### config.mk
export PLATFORM = asap7
export DESIGN_NAME = keypad_tone_engine
export DESIGN_NICKNAME = d
export VERILOG_FILES = /design/src/rtl/keypad_pkg.sv /design/src/rtl/kp_scan_debounce.sv /design/src/rtl/keypad_tone_engine.sv
export SDC_FILE = /design/constraint.sdc
export NUM_CORES = 1
export LEC_CHECK = 0
export ABC_CLOCK_PERIOD_IN_PS = 737
export BUFFER_PORTS_ARGS = -buffer_cell BUFx2_ASAP7_75t_R
export CORE_MARGIN = 1
export CORE_UTILIZATION = 50
export CORNER = TC
export CTS_CLUSTER_SIZE = 12
export DETAILED_ROUTE_END_ITERATION = 10
export PLACE_DENSITY = 0.71
export RECOVER_POWER = 25
export SLEW_MARGIN = 5
export SYNTH_ARGS = -nofsm -noshare
export SYNTH_HDL_FRONTEND = slang
export SYNTH_SLANG_ARGS = --single-unit
### constraint.sdc
# times in ps, capacitances in fF
create_clock -name clk -period 737 [get_ports clk]
set_clock_uncertainty 5 [all_clocks]
set_input_delay 147.4 -clock clk [delete_from_list [all_inputs] [get_ports clk]]
set_output_delay 147.4 -clock clk [all_outputs]
set_load 1 [all_outputs]
### src/rtl/keypad_pkg.sv
// rtl/keypad_pkg.sv - tone table, FSM encoding and width helpers for the keypad tone engine
package keypad_pkg;

   typedef enum logic [1:0] {
      ST_IDLE  = 2'd0,
      ST_HOLD  = 2'd1,
      ST_TIMED = 2'd2
   } tone_state_e;

   localparam int TONE_KEYS = 16;

   // Buzzer half-periods in 50 MHz clocks, C4 (key 0) up to D#5 (key 15)
   localparam int TONE_TABLE_50M [TONE_KEYS] = '{
      95555, 90194, 85132, 80352, 75843, 71586, 67569, 63776,
      60197, 56818, 53630, 50620, 47778, 45096, 42566, 40177
   };

   function automatic int kp_key_w(input int rows, input int cols);
      return (rows * cols > 1) ? $clog2(rows * cols) : 1;
   endfunction

   function automatic int kp_cnt_w(input int limit);
      return (limit > 1) ? $clog2(limit) : 1;
   endfunction

endpackage

### src/rtl/kp_scan_debounce.sv
// rtl/kp_scan_debounce.sv - keypad row scanner with column synchroniser and whole-frame debounce
module kp_scan_debounce
   import keypad_pkg::*;
#(
   parameter int CLK_HZ          = 50_000_000,
   parameter int SCAN_HZ         = 1_000,
   parameter int ROWS            = 4,
   parameter int COLS            = 4,
   parameter int DEBOUNCE_FRAMES = 4,
   localparam int KEY_W          = kp_key_w(ROWS, COLS)
) (
   input  logic             clk,
   input  logic             rst,
   input  logic [COLS-1:0]  col,
   output logic [ROWS-1:0]  row,
   output logic [KEY_W-1:0] key_code,
   output logic             key_valid,
   output logic             key_pressed
);
   localparam int SLOT_CLKS = CLK_HZ / SCAN_HZ;
   localparam int PRE_W     = kp_cnt_w(SLOT_CLKS);
   localparam int ROW_W     = kp_cnt_w(ROWS);
   localparam int MATCH_W   = kp_cnt_w(DEBOUNCE_FRAMES + 1);

   logic [PRE_W-1:0]   pre_q, pre_d;
   logic [ROW_W-1:0]   row_idx_q, row_idx_d;
   logic [COLS-1:0]    sync1_q, sync1_d, sync2_q, sync2_d;
   logic               frame_hit_q, frame_hit_d, prev_hit_q, prev_hit_d;
   logic [KEY_W-1:0]   frame_key_q, frame_key_d, prev_key_q, prev_key_d;
   logic [MATCH_W-1:0] match_q, match_d;
   logic               valid_q, valid_d, pressed_q, pressed_d;
   logic [KEY_W-1:0]   code_q, code_d;
   logic               tick, slot_hit, cand_hit, same;
   logic [KEY_W-1:0]   slot_key, cand_key;

   always_ff @(posedge clk or posedge rst) begin
      if (rst) begin
         pre_q       <= '0;
         row_idx_q   <= '0;
         sync1_q     <= '1;
         sync2_q     <= '1;
         frame_hit_q <= 1'b0;
         frame_key_q <= '0;
         prev_hit_q  <= 1'b0;
         prev_key_q  <= '0;
         match_q     <= '0;
         valid_q     <= 1'b0;
         code_q      <= '0;
         pressed_q   <= 1'b0;
      end else begin
         pre_q       <= pre_d;
         row_idx_q   <= row_idx_d;
         sync1_q     <= sync1_d;
         sync2_q     <= sync2_d;
         frame_hit_q <= frame_hit_d;
         frame_key_q <= frame_key_d;
         prev_hit_q  <= prev_hit_d;
         prev_key_q  <= prev_key_d;
         match_q     <= match_d;
         valid_q     <= valid_d;
         code_q      <= code_d;
         pressed_q   <= pressed_d;
      end
   end

   always_comb begin
      sync1_d  = col;
      sync2_d  = sync1_q;
      tick     = (pre_q == PRE_W'(SLOT_CLKS - 1));
      pre_d    = tick ? '0 : pre_q + 1'b1;
      slot_hit = 1'b0;
      slot_key = '0;
      for (int c = COLS - 1; c >= 0; c--) begin
         if (!sync2_q[c]) begin
            slot_hit = 1'b1;
            slot_key = KEY_W'(int'(row_idx_q) * COLS + c);
         end
      end
      // Rows are scanned in ascending order, so an earlier hit in the frame is the lower index
      cand_hit    = frame_hit_q | slot_hit;
      cand_key    = frame_hit_q ? frame_key_q : slot_key;
      same        = 1'b0;
      row_idx_d   = row_idx_q;
      frame_hit_d = frame_hit_q;
      frame_key_d = frame_key_q;
      prev_hit_d  = prev_hit_q;
      prev_key_d  = prev_key_q;
      match_d     = match_q;
      valid_d     = valid_q;
      code_d      = code_q;
      pressed_d   = 1'b0;
      if (tick) begin
         if (row_idx_q == ROW_W'(ROWS - 1)) begin
            row_idx_d   = '0;
            frame_hit_d = 1'b0;
            frame_key_d = '0;
            prev_hit_d  = cand_hit;
            prev_key_d  = cand_key;
            same        = (cand_hit == prev_hit_q) && (!cand_hit || cand_key == prev_key_q);
            if (!same)
               match_d = MATCH_W'(1);
            else if (match_q != MATCH_W'(DEBOUNCE_FRAMES))
               match_d = match_q + 1'b1;
            if (match_d == MATCH_W'(DEBOUNCE_FRAMES) &&
                (cand_hit != valid_q || (cand_hit && cand_key != code_q))) begin
               valid_d   = cand_hit;
               pressed_d = cand_hit;
               if (cand_hit)
                  code_d = cand_key;
            end
         end else begin
            row_idx_d   = row_idx_q + 1'b1;
            frame_hit_d = cand_hit;
            frame_key_d = cand_key;
         end
      end
   end

   assign row         = ~(ROWS'(1) << row_idx_q);
   assign key_code    = code_q;
   assign key_valid   = valid_q;
   assign key_pressed = pressed_q;

endmodule

### src/rtl/keypad_tone_engine.sv
// rtl/keypad_tone_engine.sv - keypad to square-wave buzzer with hold / one-shot play modes
module keypad_tone_engine
   import keypad_pkg::*;
#(
   parameter int CLK_HZ                 = 50_000_000,
   parameter int SCAN_HZ                = 1_000,
   parameter int ROWS                   = 4,
   parameter int COLS                   = 4,
   parameter int DEBOUNCE_FRAMES        = 4,
   parameter int DIV_W                  = 17,
   parameter int NOTE_MS                = 200,
   parameter int TONE_TABLE [TONE_KEYS] = TONE_TABLE_50M,
   localparam int KEY_W                 = kp_key_w(ROWS, COLS)
) (
   input  logic             clk,
   input  logic             rst,
   input  logic [COLS-1:0]  col,
   input  logic             mode,
   input  logic [1:0]       octave,
   output logic [ROWS-1:0]  row,
   output logic [KEY_W-1:0] key_code,
   output logic             key_valid,
   output logic             key_pressed,
   output logic             busy,
   output logic             out_buzzer
);
   localparam int NOTE_CLKS = int'(longint'(NOTE_MS) * longint'(CLK_HZ) / 64'd1000);
   localparam int MS_W      = kp_cnt_w(NOTE_CLKS);

   tone_state_e      state_q, state_d;
   logic [DIV_W-1:0] nh_q, nh_d, tone_q, tone_d, nh_new;
   logic [MS_W-1:0]  ms_q, ms_d;
   logic             buzz_q, buzz_d;
   logic [3:0]       tbl_idx;

   kp_scan_debounce #(
      .CLK_HZ          (CLK_HZ),
      .SCAN_HZ         (SCAN_HZ),
      .ROWS            (ROWS),
      .COLS            (COLS),
      .DEBOUNCE_FRAMES (DEBOUNCE_FRAMES)
   ) u_scan (
      .clk         (clk),
      .rst         (rst),
      .col         (col),
      .row         (row),
      .key_code    (key_code),
      .key_valid   (key_valid),
      .key_pressed (key_pressed)
   );

   always_ff @(posedge clk or posedge rst) begin
      if (rst) begin
         state_q <= ST_IDLE;
         nh_q    <= '0;
         tone_q  <= '0;
         ms_q    <= '0;
         buzz_q  <= 1'b0;
      end else begin
         state_q <= state_d;
         nh_q    <= nh_d;
         tone_q  <= tone_d;
         ms_q    <= ms_d;
         buzz_q  <= buzz_d;
      end
   end

   always_comb begin
      state_d = state_q;
      unique case (state_q)
         ST_IDLE:  if (key_pressed) state_d = mode ? ST_TIMED : ST_HOLD;
         ST_HOLD:  if (!key_valid) state_d = ST_IDLE;
         // A press landing on the expiry clock retriggers instead of ending the note
         ST_TIMED: if (!key_pressed && ms_q == MS_W'(NOTE_CLKS - 1)) state_d = ST_IDLE;
         default:  state_d = ST_IDLE;
      endcase
   end

   always_comb begin
      tbl_idx = 4'(key_code);
      nh_new  = DIV_W'(TONE_TABLE[tbl_idx]) >> octave;
      nh_d    = key_pressed ? nh_new : nh_q;
      ms_d    = '0;
      tone_d  = '0;
      buzz_d  = 1'b0;
      if (state_d == ST_TIMED && !key_pressed)
         ms_d = ms_q + 1'b1;
      if (state_d != ST_IDLE && nh_d != '0) begin
         buzz_d = buzz_q;
         if (!key_pressed) begin
            if (tone_q == nh_q - 1'b1)
               buzz_d = ~buzz_q;
            else
               tone_d = tone_q + 1'b1;
         end
      end
   end

   assign busy       = (state_q != ST_IDLE) && (nh_q != '0);
   assign out_buzzer = buzz_q;

endmodule
Yosys cells after proc, flatten, opt, wreduce, memory -nomap -nowiden. Memory sizes are Yosys's and may differ from the RTL's. Index checks and enable logic that the tools add are counted.

Logic and storage cells: 104. Memory bits (read-only): 512. Register bits: 106. Output and inout bits: 12. Memories: 1. Input port bits: 9.

Add/sub/neg operators: 9. Reductions and logical operators: 20. Shift-type cells: 2. Order comparisons: 1. Bitwise operators: 4. Eq/ne operators: 15. Mux-type cells: 35.

Memories: (no name shown) (depth 16, width 32, read ports 1, clocked after memory_dff 0, wr ports 0, RTL line keypad_tone_engine.sv:81) `nh_new = DIV_W'(TONE_TABLE[tbl_idx]) >> octave;`.

Operator list (number): two-way mux 17 bit (6); nonzero test 17 bit (2); adder 24 x 1 -> 24 bit, second input constant (1); == test 24 bit, second input constant (1); two-way mux 24 bit (1); two-way mux 4 bit (6); adder 17 x 1 -> 17 bit, second input constant (1); == test 17 bit (1); >> shifter 17 x 2 -> 17 bit (1); subtractor 17 x 1 -> 17 bit, second input constant (1); adder 16 x 1 -> 16 bit, second input constant (1); == test 16 bit, second input constant (1); two-way mux 16 bit (1); two-way mux 3 bit (4); two-way mux 1 bit (11); two-way mux 2 bit (5); adder 4 x 2 -> 4 bit, second input constant (2); logical AND 1 bit (7); == test 2 bit, second input constant (3); one-hot mux 2 bit (3 select lines) (1); >= comparator 5 bit, second input constant (1); NOT 4 -> 5 bit (1); adder 4 x 1 -> 4 bit, second input constant (1); == test 4 bit (1); other kinds (21) (25).

Logic depth before layout (Yosys ltp). Gate-level depths: netlist (run 1).

Word-level depth: 17. Mapped depth: 13. Depth with buffers taken out: 8.

Modules after synthesis. From an unflattened synthesis (run 1), not the netlist that was laid out.

Cell total of the unflattened synthesis: 689. Area, all modules: 99.231 µm².

By module, submodules not included: keypad_tone_engine (seq. area each 23.124 µm², cells each 477, times used 1, area each 66.295 µm²); kp_scan_debounce (seq. area each 17.059 µm², cells each 212, times used 1, area each 32.936 µm²).

Worst setup path after synthesis (run 1). OpenSTA, ideal clock, no wires.

Path type: input to register. Start point: in octave[0]. End point: reg tone_q[13]. Required time: 724.0 ps. Path slack: 237.8 ps. Path buffers: 5. Arrival: 486.2 ps. Setup time: 8.0 ps. Stages on the path: 12. Cell sequence: BUFx6f > BUFx3 > OA21x2 > OR4x1 > OR3x1 > OA211x2 > BUFx2 > OR4x1 > OR5x1 > BUFx3 > BUFx6f > AND2x2.

Cells in the longest elaborated chain, start to end: 5.

RTL lines: from (decl) (RTL line keypad_tone_engine.sv:19) `input logic [1:0] octave,`; >> shifter 17 x 2 -> 17 bit (RTL line keypad_tone_engine.sv:81); two-way mux 17 bit (RTL line keypad_tone_engine.sv:82) `nh_d = key_pressed ? nh_new : nh_q;`; net nh_d[4] (RTL line keypad_tone_engine.sv:31) `logic [DIV_W-1:0] nh_q, nh_d, tone_q, tone_d, nh_new;`; nonzero test 17 bit (RTL line keypad_tone_engine.sv:88) `if (state_d != ST_IDLE && nh_d != '0) begin`; logical AND 1 bit (RTL line keypad_tone_engine.sv:88); two-way mux 17 bit (RTL line keypad_tone_engine.sv:88); net tone_d[13] (RTL line keypad_tone_engine.sv:31); to (signal assigned) (RTL line keypad_tone_engine.sv:62) `tone_q <= tone_d;`; to (decl) (RTL line keypad_tone_engine.sv:31).

The timed path passes the listed nets, and every way through them passes these cells. A chain may end at the register's enable or synchronous reset.

Final worst setup path (run 1).
Start point: reg u_scan.code_q[3], in the netlist u_scan.key_code[3]. End point: reg tone_q[13].

Cells in the longest elaborated chain, start to end: 9. Elaborated cells between the ends (all ways): 10. Those cells by class: order compare: 1; shift: 1; mux: 4; bitwise: 1; reduce/logical: 2; memory: 1.

RTL lines: from (decl) (RTL line kp_scan_debounce.sv:32) `logic [KEY_W-1:0] code_q, code_d;`; from (signal assigned) (RTL line kp_scan_debounce.sv:61) `code_q <= code_d;`; NOT 4 -> 5 bit (implied by the code) * (RTL line keypad_tone_engine.sv:81); memory read (16 x 32 bit) / >= comparator 5 bit (equally long branches); two-way mux 17 bit (implied by the code) * (2 in a row) (RTL line keypad_tone_engine.sv:81); >> shifter 17 x 2 -> 17 bit * (RTL line keypad_tone_engine.sv:81); two-way mux 17 bit * (RTL line keypad_tone_engine.sv:82); nonzero test 17 bit * (RTL line keypad_tone_engine.sv:88); logical AND 1 bit * (RTL line keypad_tone_engine.sv:88); two-way mux 17 bit * (RTL line keypad_tone_engine.sv:88); net tone_d[13] (RTL line keypad_tone_engine.sv:31).

The timed path passes the listed nets; every way through them passes the cells marked *.

==> run_results.csv, run 1 <==
group,metric,value,unit
power,total_power,0.210,mW
clock_tree,cts_tree,"done",
synthesis,syn_area,99.9,µm²
synthesis,yosysSeqAreaShare,0.402,
timing,rsz0062_at_grt,"no",
hold_path,whs_path_depth,1,
cells_and_area,num_antenna_cells,0,
timing,min_period,580,ps
timing,finalSetupViolations,0,
floorplan,start_util,0.505,
synthesis,synthAdderAreaFrac,0.00263,
status,outcome,"complete, but fails checks",
timing,worst_pin_slew,544,ps
worst_setup_path,startpoint_type,"flop",
timing,whs,40.1,ps
timing,hold_violations,0,
synthesis,yosysTopAreaCell,"DFFASRHQNx1",
detailed_routing,vias_per_cell,7.47,
worst_setup_path,reg2reg_from,"u_scan.key_code[3]$_DFFE_PP0P_",
global_route,grt_use_total,0.0818,
worst_setup_path,r2r_end,"tone_q[13]$_DFF_PP0_",
floorplan,die_x,16.1,µm
timing,max_freq,1720,MHz
detailed_routing,first_pass_iters,4,
clock_tree,hold_buffers,0,
worst_setup_path,r2r_slack,157,ps
floorplan,die_area,260,µm²
clock_tree,cts_setup_buffers,0,
synthesis,ys_ff_latch,106,
global_route,grt_pass1_wl,2.88,mm
synthesis,synth_xor_xnor_area_share,0.103,
floorplan,rows,52,
global_route,gr-total-overflow,0,
detailed_routing,highest_layer,"M5",
placement,place_congestion,0.569,
detailed_routing,detail_route.iter0.violations,165,
clock_tree,cts_max_path_buffers,2,
placement,place_ws,164,ps
worst_setup_path,required,795,ps
timing,drv_slew,64,
synthesis,synth_compound_area_frac,0.163,
synthesis,synth-simple-area-share,0.267,
worst_setup_path,worstPathMaxFanout,20,
synthesis,yosys.area.top_type_share,0.402,
detailed_routing,drc,0,
synthesis,synthCells,697,
floorplan,core,198,µm²
hold_path,hp-class,"flop to flop",
synthesis,synthTopCellsByArea,"DFFASRHQNx1 40%, XNOR2x2 5.6%, AND3x1 5.0%, XOR2x2 4.5%, NAND2x1 4.4%",
synthesis,syn_area_per_cell,0.143,µm²
synthesis,yosysWarnings,1,
floorplan,ioPinCount,21,
clock_tree,cts_root_buf,"BUFx4",
detailed_routing,wl_m2,679,µm
worst_setup_path,worstSetupPathType,"flop to flop",
cells_and_area,syn2layout_area_growth,7.72,%
power,powerDensity,1950,nW/µm²
synthesis,ys_types,42,
timing,slew-limit-headroom,-0.699,
power,p_leak,80.6,nW
clock_tree,htreeDepth,3,
hold_path,holdPathEnd,"u_scan.sync2_q[2]$_DFF_PP1_",
detailed_routing,avgRoutedWirePerCell,1.94,µm
clock_tree,cts_buffers,9,
hold_path,hp-start,"u_scan.sync1_q[2]$_DFF_PP1_",
global_route,grt_max_degree,64,
placement,dpl.hpwl,1.28,mm
status,violations,"max-capacitance violations, max-slew violations",
worst_setup_path,r2r_cells,8,
timing,setup_tns,0,ps
detailed_routing,wl_m3,920,µm
worst_setup_path,cp.arrival,638,ps
timing,fin_ws,157,ps
synthesis,synth_comb_area_leader,"simple AND/OR/NAND/NOR gates",
clock_tree,clk_latency,69,ps
detailed_routing,routed-via-count,6715,
global_route,grt_pass1_vias,6039,
detailed_routing,wl_m4,111,µm
timing,finalCritPeriodShare,0.787,
floorplan,dieHeight,16.1,µm
clock_tree,clock-sinks,106,
clock_tree,ctsResizeCount,0,
worst_setup_path,crit_path_end_kind,"flop",
placement,portBuffers,20,
cells_and_area,final_net_count,800,
detailed_routing,routed_wl,1.74,mm
clock_tree,clk_pin_slew,33,ps
cells_and_area,final_core_util,0.544,
power,ir_worst_vdd,0.837,mV
cells_and_area,fill_cells,1019,
run,maxCapViolCount,1,
detailed_routing,ant_nets,0,
cells_and_area,drive_above_1_share,0.272,
==> stage by stage <==
step | cell area, µm² | std cells
floorplan | 104 | 802
detailed placement | 106 | 884
finish | 108 | 899
CTS | 108 | 899
global route | 108 | 899
global placement | 106 | 884
==> power by group <==
part	switching, mW	internal, mW	leakage (nW)	total [mW]
combinational	0.0138	0.00805	63.2	0.0219
sequential	0.000977	0.0986	15.6	0.0996
clock	0.0605	0.0276	1.84	0.0881
total	0.0753	0.134	80.6	0.210
==> cell type report <==
type                            instances  area (µm²)  area share
Clock buffer                            9       0.919     0.00854
Clock inverter                          6        1.05     0.00975
Inverter                               50        2.22      0.0206
Multi-Input combinational cell        491        53.5       0.497
Sequential cell                       106        40.2       0.373
Tap cell                              104        3.03      0.0282
Tie cell                              106        4.64      0.0431
Timing Repair Buffer                   27        2.07      0.0192
==> Yosys cell counts, drive strengths merged <==
| master | count |
|---|---|
| DFFASRHQN | 106 |
| AND3 | 57 |
| INV | 50 |
| NAND2 | 50 |
| BUF | 49 |
| AND2 | 41 |
| XNOR2 | 36 |
| NOR2 | 31 |
| OR3 | 31 |
| AND4 | 28 |
| XOR2 | 28 |
| AO21 | 24 |
| OA21 | 24 |
| OAI21 | 20 |
| OR2 | 18 |
| OR4 | 17 |
| AO221 | 14 |
| OA211 | 14 |
| OR5 | 9 |
| AND5 | 8 |
| AOI21 | 8 |
| AO22 | 7 |
| AO32 | 6 |
| AOI22 | 3 |
| AO222 | 2 |
| AO31 | 2 |
| AOI221 | 2 |
| MAJ | 2 |
| OA31 | 2 |
| AO211 | 1 |
| AO33 | 1 |
| AOI211 | 1 |
| NOR3 | 1 |
| OA221 | 1 |
| OA33 | 1 |
| OAI22 | 1 |
| TIEHI | 1 |
==> state kept, by name, summed over array words and instances, names as in the netlist <==
signal,cells
u_scan.key_valid,1
u_scan.frame_hit_q,1
u_scan.key_pressed,1
u_scan.prev_key_q,4
u_scan.sync2_q,4
u_scan.key_code,4
u_scan.prev_hit_q,1
u_scan.match_q,3
u_scan.row_idx_q,2
out_buzzer,1
u_scan.pre_q,16
state_q,2
tone_q,17
ms_q,24
nh_q,17
u_scan.frame_key_q,4
u_scan.sync1_q,4
==> kinds of logic after synthesis <==
group,count (synthesis)
xor+xnor,64
buf+inv,99
simple gates,291
flops,106
compound gates,134
fa+ha+maj,2
other cells,1
==> layout by cell type (no fill, tap or decap), types with 24 or more instances in the layout <==
| cell type | Yosys | layout |
|---|---|---|
| DFFASRHQNx1 | 106 | 106 |
| TIEHIx1 | 1 | 106 |
| AND3x1 | 57 | 57 |
| NAND2x1 | 50 | 50 |
| INVx1 | 48 | 48 |
| AND2x2 | 41 | 41 |
| XNOR2x2 | 35 | 35 |
| NOR2x1 | 31 | 31 |
| OR3x1 | 31 | 31 |
| AND4x1 | 28 | 28 |
| XOR2x2 | 28 | 28 |
| AO21x1 | 24 | 24 |
| OA21x2 | 24 | 24 |
==> worst max-delay path by stage <==
stage | to | start | slack [ps] | depth (start not counted)
5_1_grt | tone_q[13]$_DFF_PP0_ | u_scan.key_code[3]$_DFFE_PP0P_ | 141 | 8
3_3_place_gp | tone_q[15]$_DFF_PP0_ | octave[0] | 170 | 10
3_5_place_dp | tone_q[15]$_DFF_PP0_ | octave[0] | 164 | 10
2_1_floorplan | u_scan.sync1_q[0]$_DFF_PP1_ | rst | 168 | 1
4_1_cts | tone_q[13]$_DFF_PP0_ | u_scan.key_code[3]$_DFFE_PP0P_ | 163 | 8
6_report | tone_q[13]$_DFF_PP0_ | u_scan.key_code[3]$_DFFE_PP0P_ | 157 | 8
==> per-layer routing <==
layer | up-vias | track usage
M1 | 2529 | -
M6 | 0 | 0
M5 | 0 | 0.0165
M2 | 3858 | 0.190
M7 | - | 0
M3 | 301 | 0.173
M4 | 27 | 0.0183
==> critical path: stages (launching register included) <==
cell and delay (ps):
DFFASRHQNx1 130, INVx1 97, AND2x2 50, AO221x1 29
OR3x1 34, AO221x1 34, OR5x1 48, OR5x1 93
AND2x2 44
(Power assumes the default switching activity.)
==> run 2: changes to the inputs <==
--- a/config.mk
+++ b/config.mk
@@ -5,14 +5,14 @@
 export SDC_FILE = /design/constraint.sdc
 export NUM_CORES = 1
 export LEC_CHECK = 0
-export ABC_CLOCK_PERIOD_IN_PS = 737
+export ABC_CLOCK_PERIOD_IN_PS = 520
 export BUFFER_PORTS_ARGS = -buffer_cell BUFx2_ASAP7_75t_R
 export CORE_MARGIN = 1
 export CORE_UTILIZATION = 50
 export CORNER = TC
 export CTS_CLUSTER_SIZE = 12
 export DETAILED_ROUTE_END_ITERATION = 10
-export PLACE_DENSITY = 0.71
+export PLACE_DENSITY = 0.74
 export RECOVER_POWER = 25
 export SLEW_MARGIN = 5
 export SYNTH_ARGS = -nofsm -noshare
==> constraint.sdc (replaced) <==
# times in ps, capacitances in fF
create_clock -name clk -period 520 [get_ports clk]
set_clock_uncertainty 5 [all_clocks]
set_input_delay 104 -clock clk [delete_from_list [all_inputs] [get_ports clk]]
set_output_delay 104 -clock clk [all_outputs]
set_load 1 [all_outputs]
==> run_results.csv, run 2 (synthesis results as in run 1) <==
group,metric,value,unit
status,outcome,"complete, but fails checks",
status,violations,"max-capacitance violations, max-slew violations",
global_route,gr-total-overflow,0,
hold_path,hp-class,"primary input to flop",
power,total_power,0.306,mW
worst_setup_path,critPathBufInv,2,
worst_setup_path,critical_path.cell_chain,"BUFx3 -> NOR2x1 -> OR2x2 -> AOI221x1 -> OA211x2 -> AO221x1 -> OR5x1 -> OR5x1 -> BUFx3 -> AND5x1",
worst_setup_path,crit_path_end_kind,"flop",
cells_and_area,final_net_count,806,
timing,drv_slew,63,
timing,min_period,490,ps
timing,fin_ws,29.9,ps
worst_setup_path,cp_slowest_cell,"DFFASRHQNx1",
cells_and_area,top_register,"ms_q",
global_route,grt_use_total,0.0828,
power,switchingPower,0.102,mW
clock_tree,cts_tree,"done",
detailed_routing,drc,0,
placement,dpl.hpwl,1.29,mm
clock_tree,clock-sinks,106,
power,intPower,0.204,mW
detailed_routing,ant_nets,0,
global_route,grt_pass1_vias,6096,
floorplan,ioPinCount,21,
detailed_routing,vias_per_cell,7.51,
floorplan,core,198,µm²
clock_tree,hold_buffers,0,
power,switching_share,0.334,
detailed_routing,first_pass_iters,4,
worst_setup_path,worstPathMaxFanout,18,
timing,max_freq,2040,MHz
clock_tree,clk_latency,69,ps
timing,worst_pin_slew,545,ps
cells_and_area,mostFrequentLayoutCells,"106 x DFFASRHQNx1, 106 x TIEHIx1, 57 x AND3x1",
floorplan,start_util,0.505,
timing,rsz0062_at_grt,"no",
power,ir_worst_vdd,1.26,mV
power,p_leak,82.4,nW
clock_tree,cts_setup_buffers,0,
clock_tree,cts_root_buf,"BUFx4",
floorplan,dieHeight,16.1,µm
detailed_routing,avgRoutedWirePerCell,1.94,µm
power,comb_power_share,0.103,
clock_tree,ctsResizeCount,0,
placement,portBuffers,20,
run,maxCapViolCount,1,
clock_tree,cts_buffers,9,
cells_and_area,syn2layout_area_growth,8.36,%
power,powerDensity,2820,nW/µm²
worst_setup_path,worstSetupPathType,"flop to flop",
timing,finalSetupViolations,0,
worst_setup_path,slowest_delay,105,ps
clock_tree,htreeDepth,3,
power,clockPowerShare,0.435,
timing,finalCritPeriodShare,0.943,
detailed_routing,routed-via-count,6808,
placement,dp_cells,890,
worst_setup_path,cp_top_family,"simple AND/OR/NAND/NOR gates",
timing,slew-limit-headroom,-0.704,
clock_tree,clk_pin_slew,34,ps
worst_setup_path,cp.arrival,548,ps
worst_setup_path,startpoint_type,"flop",
floorplan,die_area,260,µm²
global_route,grt_pass1_wl,2.92,mm
cells_and_area,largest_register_ff_count,24,
placement,place_congestion,0.599,
detailed_routing,detail_route.iter0.violations,185,
global_route,grt_max_degree,63,
placement,place_ws,34.5,ps
clock_tree,cts_max_path_buffers,2,
cells_and_area,num_antenna_cells,0,
timing,setup_tns,0,ps
worst_setup_path,required,578,ps
power,seqPwrFrac,0.462,
timing,hold_violations,0,
detailed_routing,routed_wl,1.76,mm
floorplan,die_x,16.1,µm
cells_and_area,final_cells,906,
cells_and_area,drive_above_1_share,0.278,
floorplan,rows,52,
cells_and_area,reg_top3,"ms_q: 24 flops, nh_q: 17 flops, tone_q: 17 flops",
run 2: power by group through the flow:
stage | logic, mW | registers, mW | clock network (mW)
after floorplan | 0.0279 | 0.146 | 0
after detailed placement | 0.0311 | 0.146 | 0
final | 0.0315 | 0.141 | 0.133
after global placement | 0.0309 | 0.146 | 0
after CTS | 0.0312 | 0.141 | 0.135
after global routing | 0.0335 | 0.141 | 0.142
run 2: final cells by class:
type,instances,area (µm²)
tap,104,3.03
timing repair buffer,33,2.71
inverter,50,2.22
multi-input combinational,491,53.5
clock buffer,12,1.37
tie,106,4.64
sequential,106,40.2
fill,1002,89.6
clock inverter,4,0.598
run 2: routing by layer:
layer  wire length, µm  vias up  track usage  share of wire
M1                   -     2542            -              -
M3                 918      411        0.171           0.52
M2                 678     3824        0.199           0.38
M6                   0        0            0              0
M5                  26        0       0.0142          0.015
M7                   0        -            0              0
M4                 138       31       0.0186          0.078
run 2: path summary, 6_finish.rpt:
| kind | slack, ps | depth (start not counted) | from | to |
|---|---|---|---|---|
| setup / recovery | 30 | 10 | u_scan.key_code[2]$_DFFE_PP0P_ | tone_q[15]$_DFF_PP0_ |
| hold / removal | 24 | 1 | col[2] | u_scan.sync1_q[2]$_DFF_PP1_ |
| setup reg to reg | 30 | 10 | u_scan.key_code[2]$_DFFE_PP0P_ | tone_q[15]$_DFF_PP0_ |
| hold reg to reg | 42 | 1 | u_scan.sync1_q[3]$_DFF_PP1_ | u_scan.sync2_q[3]$_DFF_PP1_ |
| max in group asynchronous | 146 | 3 | rst | tone_q[3]$_DFF_PP0_ |
| min in group asynchronous | 172 | 2 | rst | ms_q[21]$_DFF_PP0_ |
run 2: through the flow:
| step | util | hold WS [ps] | area, µm² |
|---|---|---|---|
| 2_1_floorplan | - | 41.6 | 105 |
| 3_3_place_gp | 0.537 | 44.7 | 106 |
| 4_1_cts | 0.547 | 23.8 | 108 |
| 6_report | 0.547 | 24.1 | 108 |
| 5_1_grt | 0.547 | 18.4 | 108 |
| 3_5_place_dp | 0.537 | 45.1 | 106 |
run 2: worst reg2reg max path, stage delays in order (launching register included):
cell	delay (ps)
DFFASRHQNx1	105
BUFx3	47
NOR2x1	30
OR2x2	31
AOI221x1	20
OA211x2	43
AO221x1	36
OR5x1	48
OR5x1	51
BUFx3	35
AND5x1	34
==> run 3: changes to the inputs <==
--- a/config.mk
+++ b/config.mk
@@ -14,6 +14,7 @@
 export DETAILED_ROUTE_END_ITERATION = 10
 export PLACE_DENSITY = 0.74
 export RECOVER_POWER = 25
+export REMOVE_ABC_BUFFERS = 1
 export SLEW_MARGIN = 5
 export SYNTH_ARGS = -nofsm -noshare
 export SYNTH_HDL_FRONTEND = slang
==> run_results.csv, run 3 (synthesis results as in run 1) <==
group,metric,value,unit
timing,slew-limit-headroom,-1.06,
cells_and_area,largest_register_ff_count,24,
floorplan,core,198,µm²
detailed_routing,wl_m4,115,µm
clock_tree,hold_buffers,0,
detailed_routing,ant_nets,0,
floorplan,ioPinCount,21,
timing,rsz0062_at_grt,"no",
clock_tree,cts_root_buf,"BUFx4",
worst_setup_path,cp.arrival,532,ps
placement,place_congestion,0.586,
hold_path,whs_path_depth,1,
detailed_routing,vias_per_cell,7.44,
global_route,grt_use_total,0.0817,
cells_and_area,final_area,108,µm²
placement,portBuffers,20,
detailed_routing,routed-via-count,6740,
worst_setup_path,worstPathMaxFanout,19,
floorplan,rows,52,
worst_setup_path,cp_slowest_cell,"DFFASRHQNx1",
global_route,gr-total-overflow,0,
detailed_routing,avgRoutedWirePerCell,1.92,µm
floorplan,start_util,0.505,
placement,dpl_cell_area,106,µm²
detailed_routing,detail_route.iter0.violations,248,
global_route,grt_pass1_vias,6122,
detailed_routing,routed_wl,1.74,mm
status,violations,"max-capacitance violations, max-slew violations",
placement,place_ws,32.0,ps
cells_and_area,syn2layout_area_growth,8.57,%
timing,hold_violations,0,
floorplan,dieHeight,16.1,µm
power,ir_worst_vdd,1.25,mV
cells_and_area,num_antenna_cells,0,
clock_tree,cts_max_path_buffers,2,
worst_setup_path,path_common_cell,"OR5x1",
worst_setup_path,slowest_delay,101,ps
timing,min_period,471,ps
clock_tree,cts_setup_buffers,0,
timing,finalCritPeriodShare,0.906,
cells_and_area,reg_top3,"ms_q: 24 flops, nh_q: 17 flops, tone_q: 17 flops",
detailed_routing,wl_m2,686,µm
detailed_routing,drc,0,
timing,drv_slew,76,
status,outcome,"complete, but fails checks",
cells_and_area,final_net_count,806,
timing,fin_ws,48.7,ps
cells_and_area,top_register,"ms_q",
timing,max_freq,2120,MHz
detailed_routing,highest_layer,"M5",
worst_setup_path,critical_path.cell_chain,"BUFx6f -> AND2x2 -> AND3x1 -> AOI221x1 -> OA211x2 -> AO221x1 -> OR5x1 -> OR5x1 -> BUFx3 -> AND5x1",
global_route,grt_pass1_wl,2.88,mm
worst_setup_path,startpoint_type,"flop",
clock_tree,clk_latency,71,ps
run,maxCapViolCount,1,
worst_setup_path,required,580,ps
floorplan,die_x,16.1,µm
power,powerDensity,2840,nW/µm²
floorplan,die_area,260,µm²
placement,dpl.hpwl,1.28,mm
clock_tree,cts_buffers,9,
global_route,grt_max_degree,76,
clock_tree,ctsResizeCount,0,
worst_setup_path,crit_path_end_kind,"flop",
clock_tree,clock-sinks,106,
worst_setup_path,r2r_cells,10,
timing,worst_pin_slew,661,ps
clock_tree,htreeDepth,3,
clock_tree,cts_tree,"done",
clock_tree,clk_pin_slew,35,ps
worst_setup_path,worstSetupPathType,"flop to flop",
detailed_routing,wl_m3,917,µm
power,total_power,0.308,mW
cells_and_area,mostFrequentLayoutCells,"106 x DFFASRHQNx1, 106 x TIEHIx1, 57 x AND3x1",
cells_and_area,drive_above_1_share,0.278,
hold_path,hp-class,"primary input to flop",
detailed_routing,first_pass_iters,4,
power,p_leak,82.5,nW
timing,finalSetupViolations,0,
## run 3: changes by cell type in the layout (fill, tap and decap cells not counted), sizes merged
cell / before / now
BUF: 45 / 43
INV: 53 / 54
CKINVDC: 1 / 2
## run 3: worst max-delay path: cells and delay by family, from the launching register on
kind / cells / cell delay [ps]
compound gates: 3 / 100
buf+inv: 2 / 73
flops: 1 / 101
simple gates: 5 / 181
## run 3: metal layers
layer / vias to the layer above / track usage
M3: 337 / 0.169
M5: 0 / 0.0159
M7: - / 0
M4: 27 / 0.0183
M2: 3833 / 0.195
M6: 0 / 0
M1: 2543 / -
## run 3: where the power goes
| group | switching (mW) | internal (mW) | leakage [nW] |
|---|---|---|---|
| clock | 0.0886 | 0.0465 | 2.21 |
| sequential | 0.00147 | 0.140 | 15.6 |
| combinational | 0.0197 | 0.0117 | 64.6 |
## run 3: final cells by class
| class | instances | area (µm²) |
|---|---|---|
| Tap cell | 104 | 3.03 |
| Multi-Input combinational cell | 491 | 53.5 |
| Clock inverter | 6 | 1.08 |
| Sequential cell | 106 | 40.2 |
| Timing Repair Buffer | 33 | 2.71 |
| Tie cell | 106 | 4.64 |
| Fill cell | 1006 | 89.4 |
| Clock buffer | 10 | 1.09 |
| Inverter | 50 | 2.22 |
## run 3: through the flow
step	TNS (ps)	instances	utilization	hold WS [ps]
global placement	0	890	0.537	45.7
finish	0	906	0.548	23.5
floorplan	-656	753	-	41.6
global route	0	906	0.548	16.4
CTS	0	906	0.548	22.0
detailed placement	0	890	0.537	45.9
## run 3: final timing paths
path                                          endpoint  slack [ps]                      startpoint
setup / recovery                  tone_q[15]$_DFF_PP0_          49  u_scan.key_code[0]$_DFFE_PP0P_
min in group asynchronous           ms_q[19]$_DFF_PP0_         189                             rst
max in group asynchronous  u_scan.sync1_q[0]$_DFF_PP1_         102                             rst
hold / removal             u_scan.sync1_q[2]$_DFF_PP1_          23                          col[2]
hold reg to reg            u_scan.sync2_q[3]$_DFF_PP1_          42     u_scan.sync1_q[3]$_DFF_PP1_
setup reg to reg                  tone_q[15]$_DFF_PP0_          49  u_scan.key_code[0]$_DFFE_PP0P_
